This design was run with a modified .lib file in place of the original IHP SG13G2 PDK's. Gate delays, capacitances and power were changed (see the excerpt below), so these are not the results of the original IHP SG13G2. The PDK's .lef, .gds and wire RC files are unchanged.

**src/rtl/crc8_pkg.sv**
```systemverilog
// Shared types and constants for the serial CRC-8 engine.
// Optional checker ports are enabled by CRC8_CHECK_EN.
package crc8_pkg;

  localparam int CRC_W = 8;

  localparam logic [CRC_W-1:0] CRC8_POLY_DEFAULT = 8'h07;

  typedef enum logic [1:0] {
    ST_IDLE,
    ST_SHIFT,
    ST_DONE
  } state_e;

endpackage

```
**src/rtl/crc8_step.sv**
```systemverilog
// One-bit MSB-first CRC-8 update, purely combinational.
// Shared by the serial engine for both frame start and shifting.
module crc8_step
  import crc8_pkg::*;
#(
  parameter logic [CRC_W-1:0] POLY = CRC8_POLY_DEFAULT
) (
  input  logic [CRC_W-1:0] crc_in,
  input  logic             bit_in,
  output logic [CRC_W-1:0] crc_next
);

  logic fb;

  assign fb = crc_in[CRC_W-1] ^ bit_in;

  assign crc_next = {crc_in[CRC_W-2:0], 1'b0}
                  ^ (fb ? POLY : '0);

endmodule

```
**src/rtl/crc8_serial.sv**
```systemverilog
// Serial CRC-8 engine with framing, overrun guard and done pulse.
// Define CRC8_CHECK_EN to add the crc_ref input and crc_err output.
module crc8_serial
  import crc8_pkg::*;
#(
  parameter logic [CRC_W-1:0] POLY     = CRC8_POLY_DEFAULT,
  parameter logic [CRC_W-1:0] INIT     = 8'h00,
  parameter int               MAX_BITS = 256
) (
  input  logic             clk,
  input  logic             rst_n,
  input  logic             bit_in,
  input  logic             bit_valid,
  input  logic             frame_start,
  input  logic             frame_end,
  output logic [CRC_W-1:0] crc_out,
  output logic             crc_valid,
  output logic             busy,
  output logic             overrun
`ifdef CRC8_CHECK_EN
  ,
  input  logic [CRC_W-1:0] crc_ref,
  output logic             crc_err
`endif
);

  localparam int CNT_W = $clog2(MAX_BITS + 1);
  localparam logic [CNT_W-1:0] CNT_MAX = CNT_W'(MAX_BITS);
  localparam logic [CNT_W-1:0] CNT_ONE = CNT_W'(1);

  state_e           state;
  state_e           state_nx;
  logic [CNT_W-1:0] bit_cnt;
  logic [CNT_W-1:0] cnt_nx;
  logic [CRC_W-1:0] crc_r;
  logic [CRC_W-1:0] crc_nx;
  logic [CRC_W-1:0] step_in;
  logic [CRC_W-1:0] step_out;
  logic             ovr_r;
  logic             ovr_nx;
  logic             restart;
  logic             at_max;

  // DONE ignores everything, so a start there is not a restart
  assign restart = bit_valid && frame_start
                && (state != ST_DONE);
  assign at_max  = (bit_cnt == CNT_MAX);
  assign step_in = restart ? INIT : crc_r;

  crc8_step #(
    .POLY(POLY)
  ) u_step (
    .crc_in  (step_in),
    .bit_in  (bit_in),
    .crc_next(step_out)
  );

  always_comb begin
    state_nx = state;
    cnt_nx   = bit_cnt;
    crc_nx   = crc_r;
    ovr_nx   = 1'b0;
    unique case (state)
      ST_IDLE: begin
        if (restart) begin
          crc_nx   = step_out;
          cnt_nx   = CNT_ONE;
          state_nx = frame_end ? ST_DONE : ST_SHIFT;
        end
      end
      ST_SHIFT: begin
        if (bit_valid) begin
          unique case (1'b1)
            frame_start: begin
              crc_nx   = step_out;
              cnt_nx   = CNT_ONE;
              state_nx = frame_end ? ST_DONE : ST_SHIFT;
            end
            (!frame_start && at_max): begin
              ovr_nx   = 1'b1;
              cnt_nx   = '0;
              state_nx = ST_IDLE;
            end
            (!frame_start && !at_max): begin
              crc_nx   = step_out;
              cnt_nx   = bit_cnt + CNT_ONE;
              state_nx = frame_end ? ST_DONE : ST_SHIFT;
            end
          endcase
        end
      end
      ST_DONE: state_nx = ST_IDLE;
      default: state_nx = ST_IDLE;
    endcase
  end

  always_ff @(posedge clk) begin
    if (!rst_n) begin
      state   <= ST_IDLE;
      bit_cnt <= '0;
      crc_r   <= INIT;
      ovr_r   <= 1'b0;
    end else begin
      state   <= state_nx;
      bit_cnt <= cnt_nx;
      crc_r   <= crc_nx;
      ovr_r   <= ovr_nx;
    end
  end

  assign crc_out   = crc_r;
  assign crc_valid = (state == ST_DONE);
  assign busy      = (state != ST_IDLE);
  assign overrun   = ovr_r;

`ifdef CRC8_CHECK_EN
  logic err_nx;

  // reference is compared against the final value on the frame_end bit
  assign err_nx = (state_nx == ST_DONE)
               && (state != ST_DONE)
               && (step_out != crc_ref);

  always_ff @(posedge clk) begin
    if (!rst_n) begin
      crc_err <= 1'b0;
    end else begin
      crc_err <= err_nx;
    end
  end
`endif

endmodule
```
**config.mk**
```make
export PLATFORM = ihp-sg13g2
export DESIGN_NAME = crc8_serial
export DESIGN_NICKNAME = d
export VERILOG_FILES = /design/src/rtl/crc8_pkg.sv /design/src/rtl/crc8_step.sv /design/src/rtl/crc8_serial.sv
export SDC_FILE = /design/constraint.sdc
export NUM_CORES = 1
export LEC_CHECK = 0
export ABC_CLOCK_PERIOD_IN_PS = 1280
export BUFFER_PORTS_ARGS = -buffer_cell sg13g2_buf_1
export CAP_MARGIN = 15
export CORE_UTILIZATION = 41
export DETAILED_ROUTE_END_ITERATION = 10
export GPL_TIMING_DRIVEN = 0
export LIB_FILES = /design/modified/sg13g2_stdcell_typ_1p20V_25C.lib
export PLACE_DENSITY_LB_ADDON = 0.25
export SKIP_LAST_GASP = 1
export SYNTH_ARGS = -nofsm -noshare
export SYNTH_HDL_FRONTEND = slang
export SYNTH_SLANG_ARGS = --single-unit
```
**constraint.sdc**
```tcl
create_clock -name clk -period 1.28 [get_ports clk]
set_input_delay 0.32 -clock clk [delete_from_list [all_inputs] [get_ports clk]]
set_output_delay 0.32 -clock clk [all_outputs]
set_load 0.05 [all_outputs]
```
**ihp-sg13g2_excerpts/config.mk**
```make
# From ihp-sg13g2/config.mk (excerpt)
# The design's config.mk overrides what is set with ?=.
export DONT_USE_CELLS += \
sg13g2_lgcp_1 \
sg13g2_sighold \
sg13g2_slgcp_1 \
sg13g2_dfrbp_2
export MIN_ROUTING_LAYER    ?= Metal2
export MAX_ROUTING_LAYER    ?= Metal5
```
**ihp-sg13g2_excerpts/tech.lef**
```lef
# From ihp-sg13g2/lef/sg13g2_tech.lef (excerpt)
LAYER Metal1
  TYPE ROUTING ;
  DIRECTION HORIZONTAL ;
  PITCH 0.42 ;
  WIDTH 0.16 ;
END Metal1
LAYER Metal2
  TYPE ROUTING ;
  DIRECTION VERTICAL ;
  PITCH 0.48 ;
  WIDTH 0.20 ;
END Metal2
LAYER Metal3
  TYPE ROUTING ;
  DIRECTION HORIZONTAL ;
  PITCH 0.42 ;
  WIDTH 0.20 ;
END Metal3
LAYER Metal4
  TYPE ROUTING ;
  DIRECTION VERTICAL ;
  PITCH 0.48 ;
  WIDTH 0.20 ;
END Metal4
LAYER Metal5
  TYPE ROUTING ;
  DIRECTION HORIZONTAL ;
  PITCH 0.42 ;
  WIDTH 0.20 ;
END Metal5
# From ihp-sg13g2/lef/sg13g2_stdcell.lef (excerpt)
SITE CoreSite
  CLASS CORE ;
  SIZE 0.48 BY 3.78 ;
END CoreSite
```
**ihp-sg13g2_excerpts/setRC.tcl**
```tcl
# From ihp-sg13g2/setRC.tcl (excerpt)
# Resistance in kohm and capacitance in pF, per um of wire. Final timing uses extracted values instead.
set_layer_rc -layer Metal2 -resistance 2.53519E-03 -capacitance 1.69121E-04
set_layer_rc -layer Metal3 -resistance 1.54329E-03 -capacitance 1.82832E-04
set_layer_rc -layer Metal4 -resistance 6.31424E-04 -capacitance 1.66454E-04
set_layer_rc -layer Metal5 -resistance 6.84051E-04 -capacitance 8.57431E-05
set_wire_rc -signal -resistance 2.07259E-03 -capacitance 1.73072E-04
set_wire_rc -clock -resistance 2.48603E-03 -capacitance 1.44812E-04
```
**ihp-sg13g2_excerpts/modified/cells.lib**
```liberty
/* modified .lib (not the original values) */
/* An excerpt, not the whole library; the values are the modified ones that the flow read. It holds,
   for a selection of cell families, the type with the most instances after synthesis of run 1. Some
   cells of the worst setup path after synthesis of run 1 are included. Delay tables are given for
   some arcs of that path, cut to the rows and columns near its slews and loads. Of an arc's
   conditions, only those that set its delay on the path are kept. The other tables are samples, cut
   to their first index points. Other cells, attributes and tables are omitted. */
/* /design/modified/sg13g2_stdcell_typ_1p20V_25C.lib (modified) */
library (sg13g2_stdcell_typ_1p20V_25C) {
  delay_model : table_lookup;
  capacitive_load_unit (1,pf);
  leakage_power_unit : "1pW";
  time_unit : "1ns";
  voltage_unit : "1V";
  input_threshold_pct_fall : 50;
  input_threshold_pct_rise : 50;
  nom_voltage : 1.2;
  output_threshold_pct_fall : 50;
  output_threshold_pct_rise : 50;
  slew_lower_threshold_pct_fall : 20;
  slew_lower_threshold_pct_rise : 20;
  slew_upper_threshold_pct_fall : 80;
  slew_upper_threshold_pct_rise : 80;
  power_lut_template (POWER_7x7ds1) {
    variable_1 : input_transition_time;
    variable_2 : total_output_net_capacitance;
  }
  lu_table_template (TIMING_DELAY_7x7ds1) {
    variable_1 : input_net_transition;
    variable_2 : total_output_net_capacitance;
  }
  power_lut_template (passive_POWER_7x1ds1) {
    variable_1 : input_transition_time;
  }
  cell (sg13g2_a21oi_1) {
    area : 9.072;
    cell_leakage_power : 160.268;
    pin (Y) {
      direction : "output";
      function : "!((A1*A2)+B1)";
      timing () {
        related_pin : "A2";
        timing_sense : negative_unate;
        timing_type : combinational;
        cell_rise (TIMING_DELAY_7x7ds1) {
          index_1 ("0.0186, 0.0966");
          index_2 ("0.001, 0.0234");
          values ( \
            "0.0686819, 0.233064", \
            "0.103906, 0.274546" \
          );
        }
      }
    }
    pin (A1) {
      direction : "input";
      capacitance : 0.0020796;
      rise_capacitance : 0.00206028;
      fall_capacitance : 0.00209892;
    }
    pin (A2) {
      direction : "input";
      capacitance : 0.00210415;
      rise_capacitance : 0.00213612;
      fall_capacitance : 0.00207218;
    }
    pin (B1) {
      direction : "input";
      capacitance : 0.00198602;
      rise_capacitance : 0.00203467;
      fall_capacitance : 0.00193738;
    }
  }
  cell (sg13g2_and3_1) {
    area : 12.7008;
    cell_leakage_power : 353.455;
    pin (X) {
      direction : "output";
      function : "(A*B*C)";
      timing () {
        related_pin : "A";
        timing_sense : positive_unate;
        timing_type : combinational;
        cell_rise (TIMING_DELAY_7x7ds1) {
          index_1 ("0.0186, 0.0966, 0.174");
          index_2 ("0.001, 0.0234");
          values ( \
            "0.147437, 0.271433", \
            "0.199588, 0.324422", \
            "0.237552, 0.364903" \
          );
        }
      }
    }
    pin (A) {
      direction : "input";
      capacitance : 0.0019525;
      rise_capacitance : 0.00194702;
      fall_capacitance : 0.00195798;
    }
    pin (B) {
      direction : "input";
      capacitance : 0.0019361;
      rise_capacitance : 0.00196853;
      fall_capacitance : 0.00190366;
    }
    pin (C) {
      direction : "input";
      capacitance : 0.00194231;
      rise_capacitance : 0.00198399;
      fall_capacitance : 0.00190063;
    }
  }
  cell (sg13g2_buf_1) {
    area : 7.2576;
    pin (X) {
      direction : "output";
      function : "A";
      timing () {
        related_pin : "A";
        timing_sense : positive_unate;
        timing_type : combinational;
        cell_rise (TIMING_DELAY_7x7ds1) {
          index_1 ("0.0186, 0.0966");
          index_2 ("0.001, 0.0234, 0.039");
          values ( \
            "0.0834975, 0.193729, 0.266937", \
            "0.139397, 0.250703, 0.32403" \
          );
        }
      }
    }
    pin (A) {
      direction : "input";
      capacitance : 0.00174281;
      rise_capacitance : 0.0017654;
      fall_capacitance : 0.00172022;
    }
  }
  cell (sg13g2_buf_8) {
    area : 23.5872;
    cell_leakage_power : 1551.63;
    pin (X) {
      direction : "output";
      function : "A";
    }
    pin (A) {
      direction : "input";
      capacitance : 0.00659565;
      rise_capacitance : 0.00670581;
      fall_capacitance : 0.00648549;
    }
  }
  cell (sg13g2_dfrbpq_1) {
    area : 48.9888;
    cell_leakage_power : 908.718;
    pin (Q) {
      direction : "output";
      function : "IQ";
      timing () {
        related_pin : "CLK";
        timing_sense : non_unate;
        timing_type : rising_edge;
        cell_rise (TIMING_DELAY_7x7ds1) {
          index_1 ("0.0186, 0.0966");
          index_2 ("0.001, 0.0234");
          values ( \
            "0.229779, 0.325687", \
            "0.285008, 0.381762" \
          );
        }
      }
    }
    pin (CLK) {
      direction : "input";
      capacitance : 0.00293586;
      rise_capacitance : 0.00314751;
      fall_capacitance : 0.00268893;
      internal_power () {
        rise_power (passive_POWER_7x1ds1) {
          index_1 ("0.0186, 0.0966, 0.174");
          values ( \
            "0.00563387, 0.00543685, 0.00545032" \
          );
        }
      }
    }
    pin (D) {
      direction : "input";
      capacitance : 0.0015048;
      rise_capacitance : 0.0014941;
      fall_capacitance : 0.0015155;
    }
    pin (RESET_B) {
      direction : "input";
      capacitance : 0.00539186;
      rise_capacitance : 0.00540239;
      fall_capacitance : 0.00538308;
    }
    ff (IQ,IQN) {
      clear : "RESET_B'";
      clocked_on : "CLK";
      next_state : "D";
    }
  }
  cell (sg13g2_inv_1) {
    area : 5.4432;
    cell_leakage_power : 91.3546;
    pin (Y) {
      direction : "output";
      function : "!(A)";
      timing () {
        related_pin : "A";
        timing_sense : negative_unate;
        timing_type : combinational;
        cell_rise (TIMING_DELAY_7x7ds1) {
          index_1 ("0.0186, 0.0966, 0.174");
          index_2 ("0.001, 0.0234, 0.039");
          values ( \
            "0.0189195, 0.0781051, 0.117886", \
            "0.0366467, 0.117189, 0.158555", \
            "0.0455026, 0.148148, 0.194338" \
          );
        }
      }
    }
    pin (A) {
      direction : "input";
      capacitance : 0.00203589;
      rise_capacitance : 0.00207263;
      fall_capacitance : 0.00199915;
    }
  }
  cell (sg13g2_nand2_1) {
    area : 7.2576;
    pin (Y) {
      direction : "output";
      function : "!(A*B)";
      timing () {
        related_pin : "B";
        timing_sense : negative_unate;
        timing_type : combinational;
        cell_fall (TIMING_DELAY_7x7ds1) {
          index_1 ("0.0186, 0.0966, 0.174");
          index_2 ("0.001, 0.0234");
          values ( \
            "0.038567, 0.140993", \
            "0.0656638, 0.181566", \
            "0.0813683, 0.215995" \
          );
        }
      }
    }
    pin (A) {
      direction : "input";
      capacitance : 0.00199129;
      rise_capacitance : 0.00202007;
      fall_capacitance : 0.00196251;
    }
    pin (B) {
      direction : "input";
      capacitance : 0.0020549;
      rise_capacitance : 0.00213626;
      fall_capacitance : 0.00197354;
    }
  }
  cell (sg13g2_nand3_1) {
    area : 9.072;
    cell_leakage_power : 129.034;
    pin (Y) {
      direction : "output";
      function : "!(A*B*C)";
    }
    pin (A) {
      direction : "input";
      capacitance : 0.00198704;
      rise_capacitance : 0.00201186;
      fall_capacitance : 0.00196222;
    }
    pin (B) {
      direction : "input";
      capacitance : 0.00207655;
      rise_capacitance : 0.00214929;
      fall_capacitance : 0.00200381;
    }
    pin (C) {
      direction : "input";
      capacitance : 0.00205563;
      rise_capacitance : 0.00213917;
      fall_capacitance : 0.00197208;
    }
  }
  cell (sg13g2_nor2_1) {
    area : 7.2576;
    cell_leakage_power : 125.214;
    pin (Y) {
      direction : "output";
      function : "!(A+B)";
      internal_power () {
        related_pin : "B";
        rise_power (POWER_7x7ds1) {
          index_1 ("0.0186, 0.0966");
          index_2 ("0.001, 0.0234");
          values ( \
            "0.00188939, 0.00224278", \
            "0.00181883, 0.00202853" \
          );
        }
      }
    }
    pin (A) {
      direction : "input";
      capacitance : 0.00264539;
      rise_capacitance : 0.0026206;
      fall_capacitance : 0.00267019;
    }
    pin (B) {
      direction : "input";
      capacitance : 0.00253958;
      rise_capacitance : 0.00260371;
      fall_capacitance : 0.00247545;
    }
  }
  cell (sg13g2_nor2b_1) {
    area : 9.072;
    pin (Y) {
      direction : "output";
      function : "!(A+!B_N)";
      timing () {
        related_pin : "B_N";
        timing_sense : positive_unate;
        timing_type : combinational;
        cell_rise (TIMING_DELAY_7x7ds1) {
          index_1 ("0.0186, 0.0966");
          index_2 ("0.0234, 0.039, 0.0648");
          values ( \
            "0.207263, 0.298854, 0.450189", \
            "0.241725, 0.333597, 0.485085" \
          );
        }
      }
    }
    pin (A) {
      direction : "input";
      capacitance : 0.00254343;
      rise_capacitance : 0.00260772;
      fall_capacitance : 0.00247913;
    }
    pin (B_N) {
      direction : "input";
      capacitance : 0.00197136;
      rise_capacitance : 0.00199763;
      fall_capacitance : 0.00194509;
    }
  }
  cell (sg13g2_o21ai_1) {
    area : 9.072;
    cell_leakage_power : 269.743;
    pin (Y) {
      direction : "output";
      function : "!((A1+A2)*B1)";
      timing () {
        related_pin : "A1";
        timing_sense : negative_unate;
        timing_type : combinational;
        cell_rise (TIMING_DELAY_7x7ds1) {
          index_1 ("0.0186, 0.0966, 0.174");
          index_2 ("0.001, 0.0234");
          values ( \
            "0.098257, 0.328732", \
            "0.140162, 0.376367", \
            "0.167409, 0.417135" \
          );
        }
      }
    }
    pin (A1) {
      direction : "input";
      capacitance : 0.00340527;
      rise_capacitance : 0.00349882;
      fall_capacitance : 0.00331171;
    }
    pin (A2) {
      direction : "input";
      capacitance : 0.00337401;
      rise_capacitance : 0.00356282;
      fall_capacitance : 0.0031852;
    }
    pin (B1) {
      direction : "input";
      capacitance : 0.00324173;
      rise_capacitance : 0.00333262;
      fall_capacitance : 0.00315084;
    }
  }
  cell (sg13g2_or2_1) {
    area : 9.072;
    cell_leakage_power : 172.343;
    pin (X) {
      direction : "output";
      function : "(A+B)";
      timing () {
        related_pin : "A";
        timing_sense : positive_unate;
        timing_type : combinational;
        cell_rise (TIMING_DELAY_7x7ds1) {
          index_1 ("0.0186, 0.0966");
          index_2 ("0.001, 0.0234, 0.039");
          values ( \
            "0.0648217, 0.140692, 0.19064", \
            "0.10756, 0.184032, 0.234041" \
          );
        }
      }
    }
    pin (A) {
      direction : "input";
      capacitance : 0.00239469;
      rise_capacitance : 0.00238552;
      fall_capacitance : 0.00240384;
    }
    pin (B) {
      direction : "input";
      capacitance : 0.00222821;
      rise_capacitance : 0.00227849;
      fall_capacitance : 0.00217791;
    }
  }
  cell (sg13g2_tiehi) {
    area : 7.2576;
    cell_leakage_power : 134.133;
    pin (L_HI) {
      direction : "output";
      function : "1";
    }
  }
  cell (sg13g2_xor2_1) {
    area : 14.5152;
    cell_leakage_power : 201.451;
    pin (X) {
      direction : "output";
      function : "(A^B)";
      timing () {
        related_pin : "B";
        timing_sense : positive_unate;
        timing_type : combinational;
        when : "!A";
        cell_fall (TIMING_DELAY_7x7ds1) {
          index_1 ("0.0966, 0.174");
          index_2 ("0.001, 0.0234, 0.039");
          values ( \
            "0.188459, 0.293217, 0.352844", \
            "0.224167, 0.331561, 0.391902" \
          );
        }
      }
      internal_power () {
        related_pin : "B";
        rise_power (POWER_7x7ds1) {
          index_1 ("0.0186, 0.0966");
          index_2 ("0.001, 0.0234");
          values ( \
            "0.00705047, 0.00663504", \
            "0.00635904, 0.00630396" \
          );
        }
      }
    }
    pin (A) {
      direction : "input";
      capacitance : 0.00465367;
      rise_capacitance : 0.00470906;
      fall_capacitance : 0.00459827;
    }
    pin (B) {
      direction : "input";
      capacitance : 0.00415984;
      rise_capacitance : 0.00422558;
      fall_capacitance : 0.0040941;
    }
  }
}
```
The following results are with the modified .lib, not the original.
Use of the excerpt's cells after synthesis of run 1
Instances and area
  dfrbpq_1: number 20, total area 979.8 µm²
  nor2_1: number 14, total area 101.6 µm²
  xor2_1: number 9, total area 130.6 µm²
  a21oi_1: number 9, total area 81.6 µm²
  nand3_1: number 8, total area 72.6 µm²
  o21ai_1: number 7, total area 63.5 µm²
  nand2_1: number 5, total area 36.3 µm²
  nor2b_1: number 4, total area 36.3 µm²
  and3_1: number 3, total area 38.1 µm²
  or2_1: number 2, total area 18.1 µm²
  inv_1: number 2, total area 10.9 µm²
  buf_8: number 1, total area 23.6 µm²
  buf_1: number 1, total area 7.3 µm²
  tiehi: number 1, total area 7.3 µm²
  types not in the excerpt (11): number 22, total area 268.5 µm²
  all cells: number 108, total area 1876.1 µm²

Slew, load and delay along the worst setup path after synthesis of run 1
Ideal clock, no wire load.
Launch
  kind: register to register
  launch clock arrival: 0.0000 ns
Arcs
  dfrbpq_1: arc CLK -> Q, edges rise -> rise, input slew 0.0000 ns, fanout 5, load 0.0110 pF, arc delay 0.2594 ns
  nor2b_1: arc B_N -> Y, edges rise -> rise, input slew 0.0818 ns, fanout 2, load 0.0516 pF, arc delay 0.4007 ns
  nand3b_1: arc A_N -> Y, edges rise -> rise, input slew 0.4427 ns, fanout 1, load 0.0018 pF, arc delay 0.1728 ns
  buf_1: arc A -> X, edges rise -> rise, input slew 0.0426 ns, fanout 8, load 0.0169 pF, arc delay 0.1790 ns
  nand2_1: arc B -> Y, edges rise -> fall, input slew 0.1313 ns, fanout 1, load 0.0041 pF, arc delay 0.0899 ns
  xor2_1: arc B -> X, edges fall -> fall, input slew 0.1000 ns, fanout 1, load 0.0021 pF, arc delay 0.1950 ns
  a21oi_1: arc A2 -> Y, edges fall -> rise, input slew 0.0814 ns, fanout 1, load 0.0015 pF, arc delay 0.1008 ns
End of the path
  arrival: 1.3976 ns
  data required time: 1.0866 ns
  slack: -0.3110 ns

The following results are with the modified .lib, not the original.
==> impl_metrics.prom, run 1 <==
# TYPE chip_impl_metric gauge
chip_impl_metric{name="core_region_area",unit="mm2"} 0.00432
chip_impl_metric{name="antenna_found_initial",unit=""} 0
chip_impl_metric{name="worstHoldPathCells",unit=""} 2
chip_impl_metric{name="die_w",unit="um"} 103
chip_impl_metric{name="seqPwrFrac",unit="%"} 58.3
chip_impl_metric{name="grt_first_pass_wirelength",unit="um"} 5600
chip_impl_metric{name="pwr-share-clk",unit="%"} 25.6
chip_impl_metric{name="grt_start_max_net_pins",unit=""} 9
chip_impl_metric{name="area_growth_syn_to_layout",unit="%"} 49.7
chip_impl_info{name="critPathTopFamily",value="simple AND/OR/NAND/NOR gates"} 1
chip_impl_metric{name="dr_total_vias",unit=""} 959
chip_impl_info{name="crit_path_cell_trace",value="nor3_2 -> and4_2 -> a21oi_2 -> buf_8 -> buf_16 -> buf_16 -> a22oi_1 -> nor2_1"} 1
chip_impl_metric{name="final.setup.worst_slack",unit="ps"} -299
chip_impl_metric{name="slew_at_the_pin_closest_to_its_max_slew_limit",unit="ps"} 188
chip_impl_metric{name="comb_power_share",unit="%"} 16.1
chip_impl_metric{name="fin_util",unit="%"} 65.0
chip_impl_metric{name="design.final.nets",unit=""} 179
chip_impl_metric{name="power_leakage",unit="nW"} 262
chip_impl_metric{name="boundary_pin_count",unit=""} 17
chip_impl_metric{name="count_of_h_tree_levels_built_during_cts",unit=""} 2
chip_impl_metric{name="synth.cell_area",unit="mm2"} 0.00188
chip_impl_metric{name="port_buffers",unit=""} 15
chip_impl_info{name="clk_root_buffer_cell",value="buf_2"} 1
chip_impl_info{name="clock_tree_from_tritoncts",value="done"} 1
chip_impl_info{name="rsz0062_at_grt",value="yes"} 1
chip_impl_metric{name="max_fanout_violation_count",unit=""} 0
chip_impl_metric{name="finalCritPeriodShare",unit="%"} 123
chip_impl_metric{name="intPower",unit="mW"} 0.540
chip_impl_metric{name="max_freq",unit="MHz"} 633
chip_impl_metric{name="grt_util_all_layers",unit="%"} 4.89
chip_impl_metric{name="worst_skew_pair.late_latency",unit="ps"} 350
chip_impl_metric{name="taps",unit=""} 0
chip_impl_metric{name="fin_tns_setup",unit="ps"} -5070
chip_impl_metric{name="slew_headroom",unit="%"} 92.5
chip_impl_metric{name="syn-instance-count",unit=""} 108
chip_impl_metric{name="cts_num_sinks",unit=""} 20
chip_impl_metric{name="overflow",unit=""} 0
chip_impl_metric{name="synth.mux.area_fraction",unit="%"} 0
chip_impl_metric{name="cts_inserted_buffers",unit=""} 5
chip_impl_metric{name="cts_hold_buffers",unit=""} 0
chip_impl_metric{name="wl",unit="um"} 3680
chip_impl_metric{name="synth_top_area_share",unit="%"} 52.2
chip_impl_metric{name="detail_route.wl_per_cell",unit="um"} 21.1
chip_impl_metric{name="net-switching-power",unit="mW"} 0.215
chip_impl_metric{name="die_h",unit="um"} 103
chip_impl_metric{name="final.fill_count",unit=""} 201
chip_impl_metric{name="timing.max_cap.violations",unit=""} 0
chip_impl_metric{name="timing.reg2reg.setup_slack",unit="ps"} -300
chip_impl_metric{name="time_the_final_worst_path_needs_with_i_o_delays_and_setup",unit="ps"} 1580
chip_impl_info{name="hold_path.startpoint",value="frame_end"} 1
chip_impl_metric{name="insertedDiodeCount",unit=""} 0
chip_impl_metric{name="netSwitchingFraction",unit="%"} 28.5
chip_impl_metric{name="globalplace.congestion",unit=""} 0.470
chip_impl_metric{name="max-vdd-ir-drop",unit="mV"} 1.44
chip_impl_info{name="failed_checks",value="negative setup slack"} 1
chip_impl_metric{name="floorplan.initialDensity",unit="%"} 43.4
chip_impl_metric{name="number_of_drc_markers_in_iteration_0",unit=""} 75
chip_impl_metric{name="ant_nets",unit=""} 0
chip_impl_metric{name="post_synth.cell_area_avg",unit="um2"} 17.4
chip_impl_metric{name="synthXorXnorAreaFrac",unit="%"} 9.28
chip_impl_metric{name="dp.final_hpwl",unit="um"} 2230
chip_impl_metric{name="synth_sequential_area_ratio",unit="%"} 52.2
chip_impl_info{name="top_cells_by_area_in_the_synthesized_netlist",value="dfrbpq_1, xor2_1, nor2_1"} 1
chip_impl_info{name="run_status",value="finished, violations left"} 1
chip_impl_metric{name="floorplan.rows",unit=""} 17
chip_impl_info{name="largest_family_of_logic_cells_by_synthesized_area",value="simple AND/OR/NAND/NOR gates"} 1
chip_impl_metric{name="worst-path-max-fanout",unit=""} 8
chip_impl_info{name="dominantRegCellSynth",value="dfrbpq_1"} 1
chip_impl_info{name="post-synth-top-area-cell",value="dfrbpq_1"} 1
chip_impl_info{name="critical_path.most_common_cell",value="buf_16"} 1
chip_impl_metric{name="hold_fails_final_rpt",unit=""} 0
chip_impl_info{name="worstSetupPathType",value="flip-flop to flip-flop"} 1
chip_impl_metric{name="vias_per_instance",unit=""} 5.51
chip_impl_metric{name="power.density_cell_area",unit="mW/mm2"} 269
chip_impl_metric{name="crit_buf_inv",unit=""} 3
chip_impl_metric{name="clkTransAtPathRegs",unit="ps"} 100
chip_impl_metric{name="synth_warnings",unit=""} 1
chip_impl_metric{name="ys_ff_latch",unit=""} 20
chip_impl_metric{name="synth-simple-area-share",unit="%"} 26.3
chip_impl_metric{name="setup-violations-final",unit=""} 21
chip_impl_metric{name="post_route_cells_drive_above_1_share",unit="%"} 35.1
chip_impl_metric{name="firstDrtPassIters",unit=""} 4
chip_impl_metric{name="worst_ep_arrival_time",unit="ps"} 1770
chip_impl_metric{name="synth_compound_gate_area_share",unit="%"} 9.09
chip_impl_info{name="synth_most_common_cell",value="dfrbpq_1"} 1
chip_impl_info{name="worst_path_max_delay_cell",value="and4_2"} 1
chip_impl_metric{name="required",unit="ps"} 1470
chip_impl_metric{name="r2r_cells",unit=""} 8
chip_impl_metric{name="cpPeakStageDelay",unit="ps"} 330
chip_impl_info{name="crit-reg2reg-capture",value="state[0]"} 1
chip_impl_info{name="end_kind",value="flip-flop"} 1
chip_impl_metric{name="timing.final.max_slew_violations",unit=""} 0
chip_impl_info{name="worstHoldPathType",value="primary input to flip-flop"} 1
chip_impl_metric{name="detail_route.drc_violations",unit=""} 0
chip_impl_metric{name="first_global_vias",unit=""} 916
chip_impl_info{name="hold-path-endpoint",value="state[1]"} 1
chip_impl_metric{name="finalClockSkew",unit="ps"} 9.98
chip_impl_info{name="setup.worst_path.start_class",value="flip-flop"} 1
chip_impl_metric{name="die_area",unit="mm2"} 0.0105
chip_impl_metric{name="yosys.cell_types.count",unit=""} 25
chip_impl_metric{name="cts.path.max_buffers",unit=""} 2
chip_impl_info{name="timing.rr.start",value="bit_cnt[0]"} 1
chip_impl_info{name="yosys-top-cells-count",value="dfrbpq_1, nor2_1, a21oi_1, xor2_1, nand3_1"} 1
cell type report:
class	instances	area, um2	share of cell area (%)
Sequential cell	20	1010	36.0
Multi-Input combinational cell	82	887	31.6
Timing Repair Buffer	39	610	21.7
Tie cell	20	145	5.17
Buffer	3	78.0	2.78
Clock buffer	8	67.1	2.39
Inverter	2	10.9	0.388
kinds of logic after synthesis:
logic type / count (synthesis)
XOR/XNOR: 12
buffers and inverters: 5
other: 1
flip-flops: 20
AND/OR/NAND/NOR: 52
AO/OA/AOI/OAI: 18
power by group through the flow:
| stage | registers [mW] | logic, mW | clock network, mW |
|---|---|---|---|
| after global routing | 0.441 | 0.131 | 0.228 |
| after CTS | 0.439 | 0.102 | 0.201 |
| after global placement | 0.451 | 0.0757 | 0 |
| after detailed placement | 0.452 | 0.0775 | 0 |
| final | 0.440 | 0.121 | 0.193 |
| after floorplan | 0.463 | 0.0463 | 0 |
timing repair:
| action | in CTS | in global routing |
|---|---|---|
| pin swaps | 5 | 4 |
| setup buffers | 11 | 11 |
| resized for setup | 46 | 25 |
| setup endpoints to repair | 28 | 29 |
| endpoints found under the hold margin | 0 | 0 |
worst max path at each step:
stage / from / endpoint / slack, ps / depth (start not counted)
6_report: bit_cnt[0] / state[0] / -300 / 8
5_1_grt: bit_cnt[0] / bit_cnt[5] / -380 / 7
4_1_cts: bit_cnt[0] / state[0] / -270 / 8
3_5_place_dp: bit_valid / state[1] / -760 / 8
3_3_place_gp: bit_valid / crc_out[3] / -300 / 7
2_1_floorplan: bit_cnt[8] / crc_out[3] / -40 / 6
through the flow:
| stage | instances | cell area [um2] | setup WS [ps] | hold slack (ps) | power, mW |
|---|---|---|---|---|---|
| after global placement | 142 | 2160 | -297 | 403 | 0.527 |
| after detailed placement | 144 | 2180 | -756 | 415 | 0.529 |
| final | 174 | 2810 | -299 | 271 | 0.755 |
| after global routing | 174 | 2810 | -377 | 251 | 0.800 |
| after CTS | 163 | 2560 | -266 | 229 | 0.742 |
| after floorplan | 127 | 2050 | -38.8 | 449 | 0.509 |
routing by layer:
metal | wire length, um | global-route usage [%]
Metal2 | 2100 | 13.3
Metal3 | 1490 | 7.13
Metal4 | 88 | 0
Metal5 | 0 | 0
layout by cell type, fill, tap and decap left out, drive strengths merged:
cell type / count
nor3: 4
and3: 3
nand2b: 7
nand3: 8
xor2: 9
a21oi: 10
nand3b: 2
and4: 3
dfrbpq: 20
xnor2: 3
buf: 50
nand2: 5
o21ai: 7
a22oi: 1
nor2b: 4
tiehi: 20
nor2: 14
inv: 2
or2: 2
worst reg2reg max path: stages (launching register included):
cell	delay [ps]
dfrbpq_2	320
nor3_2	80
and4_2	330
a21oi_2	110
buf_8	170
buf_16	140
buf_16	130
a22oi_1	90
nor2_1	50
flip-flops by register name (all words and copies together), names as in the netlist:
name	cells
bit_cnt	9
crc_out	8
overrun	1
state	2
Power figures use the tool's default switching activity.
==> run 2: changes to the inputs <==
--- a/config.mk
+++ b/config.mk
@@ -7,12 +7,11 @@
 export LEC_CHECK = 0
 export ABC_CLOCK_PERIOD_IN_PS = 1280
 export BUFFER_PORTS_ARGS = -buffer_cell sg13g2_buf_1
-export CAP_MARGIN = 15
+export CAP_MARGIN = 20
 export CORE_UTILIZATION = 41
 export DETAILED_ROUTE_END_ITERATION = 10
 export GPL_TIMING_DRIVEN = 0
 export LIB_FILES = /design/modified/sg13g2_stdcell_typ_1p20V_25C.lib
-export PLACE_DENSITY_LB_ADDON = 0.25
 export SKIP_LAST_GASP = 1
 export SYNTH_ARGS = -nofsm -noshare
 export SYNTH_HDL_FRONTEND = slang
The following results are with the modified .lib, not the original.
==> run 2 against run 1 <==
Compared with the run above:
- sequential power about the same
- the flow still finishes with violations (negative setup slack)
- fmax decreased by 2.2%
- combinational power about the same
- sequential share of layout area decreased by 0.41 points
- wire length increased by 3.3%
- non-clock buffer count increased by 6
- via count decreased by 2.6%
- global-route usage increased by 0.44 points
- clock power about the same
==> impl_metrics.prom, run 2 (same netlist as run 1, synthesis figures left out) <==
# TYPE chip_impl_metric gauge
chip_impl_info{name="run_status",value="finished, violations left"} 1
chip_impl_info{name="failed_checks",value="negative setup slack"} 1
chip_impl_metric{name="firstDrtPassIters",unit=""} 4
chip_impl_metric{name="comb_power_share",unit="%"} 16.3
chip_impl_metric{name="area_growth_syn_to_layout",unit="%"} 51.5
chip_impl_metric{name="placed_cell_area",unit="mm2"} 0.00218
chip_impl_metric{name="grt_start_max_net_pins",unit=""} 9
chip_impl_metric{name="grt_util_all_layers",unit="%"} 5.33
chip_impl_metric{name="cts_inserted_buffers",unit=""} 5
chip_impl_info{name="worstSetupStartpoint",value="bit_cnt[8]"} 1
chip_impl_metric{name="port_buffers",unit=""} 15
chip_impl_info{name="rsz0062_at_grt",value="yes"} 1
chip_impl_metric{name="post_route_cells_drive_above_1_share",unit="%"} 35.6
chip_impl_metric{name="vias_per_instance",unit=""} 5.19
chip_impl_metric{name="hold_fails_final_rpt",unit=""} 0
chip_impl_metric{name="netSwitchingFraction",unit="%"} 29.0
chip_impl_metric{name="worst_ep_arrival_time",unit="ps"} 1810
chip_impl_metric{name="core_region_area",unit="mm2"} 0.00432
chip_impl_info{name="clock_tree_from_tritoncts",value="done"} 1
chip_impl_info{name="hold_path.startpoint",value="frame_end"} 1
chip_impl_metric{name="time_the_final_worst_path_needs_with_i_o_delays_and_setup",unit="ps"} 1610
chip_impl_info{name="mostFrequentLayoutCell",value="buf_1"} 1
chip_impl_metric{name="detail_route.drc_violations",unit=""} 0
chip_impl_metric{name="pre_cts_ws",unit="ps"} -782
chip_impl_metric{name="cts_num_sinks",unit=""} 20
chip_impl_metric{name="pwr-share-clk",unit="%"} 25.8
chip_impl_metric{name="slew_headroom",unit="%"} 90.9
chip_impl_metric{name="dr_total_vias",unit=""} 934
chip_impl_metric{name="insertedDiodeCount",unit=""} 0
chip_impl_metric{name="fin_util",unit="%"} 65.8
chip_impl_metric{name="clkTransAtPathRegs",unit="ps"} 110
chip_impl_info{name="setup.worst_path.start_class",value="flip-flop"} 1
chip_impl_metric{name="max-vdd-ir-drop",unit="mV"} 6.24
chip_impl_metric{name="net-switching-power",unit="mW"} 0.221
chip_impl_metric{name="max_freq",unit="MHz"} 619
chip_impl_info{name="largest-register",value="bit_cnt"} 1
chip_impl_metric{name="finalInstanceArea",unit="mm2"} 0.00284
chip_impl_metric{name="required",unit="ps"} 1480
chip_impl_metric{name="die_w",unit="um"} 103
chip_impl_metric{name="die_h",unit="um"} 103
chip_impl_metric{name="power.density_cell_area",unit="mW/mm2"} 268
chip_impl_metric{name="dp.final_hpwl",unit="um"} 2260
chip_impl_metric{name="detail_route.wl_per_cell",unit="um"} 21.1
chip_impl_metric{name="overflow",unit=""} 0
chip_impl_metric{name="finalClockSkew",unit="ps"} 12.3
chip_impl_metric{name="globalplace.congestion",unit=""} 0.472
chip_impl_metric{name="floorplan.initialDensity",unit="%"} 43.4
chip_impl_info{name="worstSetupPathType",value="flip-flop to flip-flop"} 1
chip_impl_metric{name="design.final.nets",unit=""} 185
chip_impl_metric{name="worst-path-max-fanout",unit=""} 3
chip_impl_metric{name="design_power_total",unit="mW"} 0.761
chip_impl_metric{name="floorplan.rows",unit=""} 17
chip_impl_info{name="worstHoldPathType",value="primary input to flip-flop"} 1
chip_impl_metric{name="ant_nets",unit=""} 0
chip_impl_metric{name="timing.reg2reg.setup_slack",unit="ps"} -330
chip_impl_metric{name="wl",unit="um"} 3800
chip_impl_info{name="clk_root_buffer_cell",value="buf_2"} 1
chip_impl_metric{name="taps",unit=""} 0
chip_impl_metric{name="intPower",unit="mW"} 0.540
chip_impl_metric{name="boundary_pin_count",unit=""} 17
chip_impl_metric{name="slew_at_the_pin_closest_to_its_max_slew_limit",unit="ps"} 228
chip_impl_metric{name="timing.max_cap.violations",unit=""} 0
chip_impl_metric{name="setup-violations-final",unit=""} 20
chip_impl_metric{name="cts.path.max_buffers",unit=""} 2
chip_impl_metric{name="count_of_h_tree_levels_built_during_cts",unit=""} 2
chip_impl_info{name="layout_common_cells",value="buf_1, tiehi, dfrbpq_2"} 1
chip_impl_metric{name="power_leakage",unit="nW"} 251
chip_impl_metric{name="timing.final.max_slew_violations",unit=""} 0
chip_impl_info{name="timing.rr.start",value="bit_cnt[8]"} 1
chip_impl_metric{name="antenna_found_initial",unit=""} 0
chip_impl_metric{name="number_of_drc_markers_in_iteration_0",unit=""} 54
chip_impl_info{name="end_kind",value="flip-flop"} 1
chip_impl_metric{name="first_global_vias",unit=""} 958
chip_impl_metric{name="finalCritPeriodShare",unit="%"} 126
chip_impl_metric{name="final-seq-area",unit="mm2"} 0.00101
chip_impl_metric{name="largest_register_ff_count",unit=""} 9
chip_impl_metric{name="worst_skew_pair.late_latency",unit="ps"} 350
chip_impl_metric{name="seqPwrFrac",unit="%"} 57.9
chip_impl_metric{name="final.fill_count",unit=""} 208
chip_impl_metric{name="footprint_of_the_multi_input_gates",unit="um2"} 907
chip_impl_metric{name="die_area",unit="mm2"} 0.0105
chip_impl_metric{name="grt_first_pass_wirelength",unit="um"} 6070
chip_impl_metric{name="final.setup.worst_slack",unit="ps"} -335
chip_impl_metric{name="max_fanout_violation_count",unit=""} 0
[run 2: worst max-delay path: stages, from the launching register on]
cell and delay (ps):
dfrbpq_1 310, nor2b_1 100, and4_2 330, buf_2 170, nor3_2 40, o21ai_1 230, buf_2 250, nor2_1 40
[run 2: final timing paths]
check | cells past startpoint | end
worst max-delay path | 7 | bit_cnt[2]
worst min-delay path | 2 | state[1]
worst max register to register | 7 | bit_cnt[2]
worst min register to register | 2 | crc_out[7]
[run 2: power by group through the flow]
stage / sequential (mW) / combinational, mW / clock [mW]
floorplan: 0.463 / 0.0463 / 0
global placement: 0.451 / 0.0761 / 0
detailed placement: 0.452 / 0.0778 / 0
CTS: 0.439 / 0.105 / 0.203
global route: 0.441 / 0.136 / 0.227
finish: 0.440 / 0.124 / 0.196
[run 2: area by class of cell]
type	instances	area share (%)
flip-flops and latches	20	35.6
multi-input cells	82	31.9
repair buffers	45	21.9
tie cells	20	5.11
plain buffers	3	2.75
clock buffers	8	2.36
inverters	2	0.383
[run 2: repair_timing]
action | CTS | global route
setup endpoints to repair | 28 | 29
resized for setup | 48 | 23
endpoints found under the hold margin | 0 | 0
pin swaps | 7 | 5
setup buffers | 19 | 11
hold buffers | 0 | 0
[run 2: metal layers]
metal	GRT usage (%)	up-vias	wire length (um)
Metal1	-	503	-
Metal2	14.3	423	2200
Metal3	7.88	8	1550
Metal4	0.0464	0	55
Metal5	0	-	0
[run 2: per-stage QoR]
| step | setup TNS (ps) | std cells | hold WS, ps |
|---|---|---|---|
| after detailed placement | -8470 | 144 | 435 |
| final | -5100 | 180 | 254 |
| after global placement | -4260 | 142 | 404 |
| after global routing | -7150 | 180 | 213 |
| after CTS | -4490 | 171 | 217 |
| after floorplan | -295 | 127 | 449 |
==> run 3: changes to the inputs <==
--- a/config.mk
+++ b/config.mk
@@ -7,11 +7,11 @@
 export LEC_CHECK = 0
 export ABC_CLOCK_PERIOD_IN_PS = 1280
 export BUFFER_PORTS_ARGS = -buffer_cell sg13g2_buf_1
-export CAP_MARGIN = 20
 export CORE_UTILIZATION = 41
 export DETAILED_ROUTE_END_ITERATION = 10
 export GPL_TIMING_DRIVEN = 0
 export LIB_FILES = /design/modified/sg13g2_stdcell_typ_1p20V_25C.lib
+export PLACE_DENSITY = 0.64
 export SKIP_LAST_GASP = 1
 export SYNTH_ARGS = -nofsm -noshare
 export SYNTH_HDL_FRONTEND = slang
The following results are with the modified .lib, not the original.
==> run 3 against run 2 <==
Compared with the run above:
- the flow still finishes with violations (negative setup slack)
- power increased by 0.48%
- critical path depth unchanged
- fmax decreased by 0.45%
- critical path type unchanged
==> impl_metrics.prom, run 3 (same netlist as run 1, synthesis figures left out) <==
# TYPE chip_impl_metric gauge
chip_impl_info{name="run_status",value="finished, violations left"} 1
chip_impl_info{name="failed_checks",value="negative setup slack"} 1
chip_impl_metric{name="area_growth_syn_to_layout",unit="%"} 49.7
chip_impl_metric{name="max_freq",unit="MHz"} 617
chip_impl_metric{name="globalplace.congestion",unit=""} 0.472
chip_impl_metric{name="pwr-share-clk",unit="%"} 26.6
chip_impl_metric{name="comb_power_share",unit="%"} 15.8
chip_impl_metric{name="cts.path.max_buffers",unit=""} 2
chip_impl_metric{name="die_h",unit="um"} 103
chip_impl_metric{name="pre_cts_ws",unit="ps"} -823
chip_impl_info{name="crit-reg2reg-capture",value="crc_out[2]"} 1
chip_impl_metric{name="required",unit="ps"} 1460
chip_impl_metric{name="vias_per_instance",unit=""} 5.34
chip_impl_info{name="hold-path-endpoint",value="state[1]"} 1
chip_impl_metric{name="power_leakage",unit="nW"} 249
chip_impl_metric{name="dr_total_vias",unit=""} 950
chip_impl_metric{name="die_w",unit="um"} 103
chip_impl_metric{name="detail_route.drc_violations",unit=""} 0
chip_impl_metric{name="grt_first_pass_wirelength",unit="um"} 5510
chip_impl_metric{name="first_global_vias",unit=""} 863
chip_impl_metric{name="netSwitchingFraction",unit="%"} 29.6
chip_impl_info{name="layout_common_cells",value="buf_1, tiehi, dfrbpq_2"} 1
chip_impl_info{name="largest-register",value="bit_cnt"} 1
chip_impl_info{name="worstSetupPathType",value="flip-flop to flip-flop"} 1
chip_impl_info{name="mostFrequentLayoutCell",value="buf_1"} 1
chip_impl_metric{name="floorplan.rows",unit=""} 17
chip_impl_metric{name="placed_cell_area",unit="mm2"} 0.00218
chip_impl_metric{name="place_inst",unit=""} 144
chip_impl_metric{name="worst_skew_pair.late_latency",unit="ps"} 350
chip_impl_metric{name="final.setup.worst_slack",unit="ps"} -342
chip_impl_metric{name="layoutNonFillerInstCount",unit=""} 178
chip_impl_info{name="clock_tree_from_tritoncts",value="done"} 1
chip_impl_metric{name="finalClockSkew",unit="ps"} 22.8
chip_impl_info{name="grt_busiest_layer",value="Metal2"} 1
chip_impl_metric{name="core_region_area",unit="mm2"} 0.00432
chip_impl_metric{name="die_area",unit="mm2"} 0.0105
chip_impl_metric{name="max_fanout_violation_count",unit=""} 0
chip_impl_metric{name="worstHoldPathCells",unit=""} 2
chip_impl_metric{name="count_of_h_tree_levels_built_during_cts",unit=""} 2
chip_impl_metric{name="clkTransAtPathRegs",unit="ps"} 130
chip_impl_info{name="clk_root_buffer_cell",value="buf_2"} 1
chip_impl_metric{name="post_route_cells_drive_above_1_share",unit="%"} 34.8
chip_impl_metric{name="insertedDiodeCount",unit=""} 0
chip_impl_metric{name="net-switching-power",unit="mW"} 0.226
chip_impl_metric{name="firstDrtPassIters",unit=""} 4
chip_impl_metric{name="cts_inserted_buffers",unit=""} 5
chip_impl_metric{name="number_of_drc_markers_in_iteration_0",unit=""} 100
chip_impl_metric{name="grt.metal4_usage",unit="%"} 0
chip_impl_metric{name="grt_util_all_layers",unit="%"} 4.85
chip_impl_metric{name="antenna_found_initial",unit=""} 0
chip_impl_metric{name="intPower",unit="mW"} 0.538
chip_impl_metric{name="r2r_cells",unit=""} 7
chip_impl_metric{name="cts_hold_buffers",unit=""} 0
chip_impl_metric{name="taps",unit=""} 0
chip_impl_metric{name="time_the_final_worst_path_needs_with_i_o_delays_and_setup",unit="ps"} 1620
chip_impl_info{name="timing.rr.start",value="bit_cnt[8]"} 1
chip_impl_metric{name="ant_nets",unit=""} 0
chip_impl_metric{name="dp.final_hpwl",unit="um"} 2240
chip_impl_metric{name="power.density_cell_area",unit="mW/mm2"} 272
chip_impl_metric{name="port_buffers",unit=""} 15
chip_impl_metric{name="finalCritPeriodShare",unit="%"} 127
chip_impl_info{name="setup.worst_path.start_class",value="flip-flop"} 1
chip_impl_metric{name="timing.reg2reg.setup_slack",unit="ps"} -340
chip_impl_metric{name="largest_register_ff_count",unit=""} 9
chip_impl_metric{name="max-vdd-ir-drop",unit="mV"} 3.25
chip_impl_metric{name="design.final.nets",unit=""} 183
chip_impl_metric{name="boundary_pin_count",unit=""} 17
chip_impl_metric{name="timing.final.max_slew_violations",unit=""} 0
chip_impl_metric{name="grt.metal2_usage",unit="%"} 12.8
chip_impl_metric{name="grt.metal3_usage",unit="%"} 7.33
chip_impl_metric{name="grt_start_max_net_pins",unit=""} 9
chip_impl_metric{name="worst_ep_arrival_time",unit="ps"} 1800
chip_impl_metric{name="seqPwrFrac",unit="%"} 57.6
chip_impl_metric{name="fin_util",unit="%"} 65.0
chip_impl_metric{name="finalInstanceArea",unit="mm2"} 0.00281
chip_impl_metric{name="timing.max_cap.violations",unit=""} 0
chip_impl_info{name="worstHoldPathType",value="primary input to flip-flop"} 1
chip_impl_metric{name="slew_at_the_pin_closest_to_its_max_slew_limit",unit="ps"} 227
chip_impl_metric{name="wl",unit="um"} 3850
chip_impl_metric{name="worst-path-max-fanout",unit=""} 3
chip_impl_metric{name="overflow",unit=""} 0
chip_impl_metric{name="setup-violations-final",unit=""} 21
chip_impl_metric{name="cts_num_sinks",unit=""} 20
chip_impl_metric{name="detail_route.wl_per_cell",unit="um"} 21.6
chip_impl_info{name="rsz0062_at_grt",value="yes"} 1
chip_impl_info{name="end_kind",value="flip-flop"} 1
chip_impl_metric{name="slew_headroom",unit="%"} 91.0
chip_impl_metric{name="floorplan.initialDensity",unit="%"} 43.4
chip_impl_info{name="hold_path.startpoint",value="frame_end"} 1
chip_impl_metric{name="hold_fails_final_rpt",unit=""} 0
-- run 3: cell count changes in the layout (fill, tap and decap cells not counted), sizes merged --
cell	previous run	this run
buf	56	54
-- run 3: layer usage --
layer	share of wire, %	wire (um)	vias to the layer above
Metal5	0	0	-
Metal4	4.1	157	0
Metal3	38	1480	28
Metal2	57	2210	422
Metal1	-	-	500
-- run 3: through the flow --
step	hold WS (ps)	total power [mW]	TNS [ps]
2_1_floorplan	449	0.509	-295
3_3_place_gp	406	0.528	-4230
3_5_place_dp	428	0.530	-8520
4_1_cts	226	0.742	-4450
5_1_grt	185	0.803	-7320
6_report	224	0.764	-5540
-- run 3: repair_timing --
item | 4_1_cts | 5_1_grt
gates resized for setup | 45 | 24
setup buffers | 12 | 14
pin swaps | 4 | 5
endpoints found under the setup margin | 28 | 29
-- run 3: worst max-delay path: stages, from the launching register on --
cell	delay [ps]
dfrbpq_1	310
nor2b_2	100
and4_2	320
a21oi_2	110
buf_8	170
buf_8	140
o21ai_1	230
a21oi_2	80
-- run 3: layout make-up --
cell class                 count  area [um2]
multi-input combinational     82         896
fill                         224        1510
inverter                       2        10.9
buffer                         3        78.0
sequential                    20        1010
timing repair buffer          43         601
clock buffer                   8        67.1
tie                           20         145
-- run 3: power by group through the flow --
stage	Combinational, mW	Sequential (mW)	Clock (mW)
global route	0.132	0.441	0.230
finish	0.121	0.440	0.203
global placement	0.0762	0.451	0
CTS	0.103	0.438	0.201
detailed placement	0.0779	0.452	0
floorplan	0.0463	0.463	0
-- run 3: how the worst max path moves through the flow --
stage,to,slack [ps],depth (start not counted),from
2_1_floorplan,crc_out[3],-40,6,bit_cnt[8]
3_3_place_gp,crc_out[3],-310,7,bit_valid
3_5_place_dp,crc_out[6],-820,9,bit_valid
4_1_cts,state[0],-270,8,bit_cnt[7]
5_1_grt,bit_cnt[8],-430,7,bit_cnt[1]
6_report,crc_out[2],-340,7,bit_cnt[8]
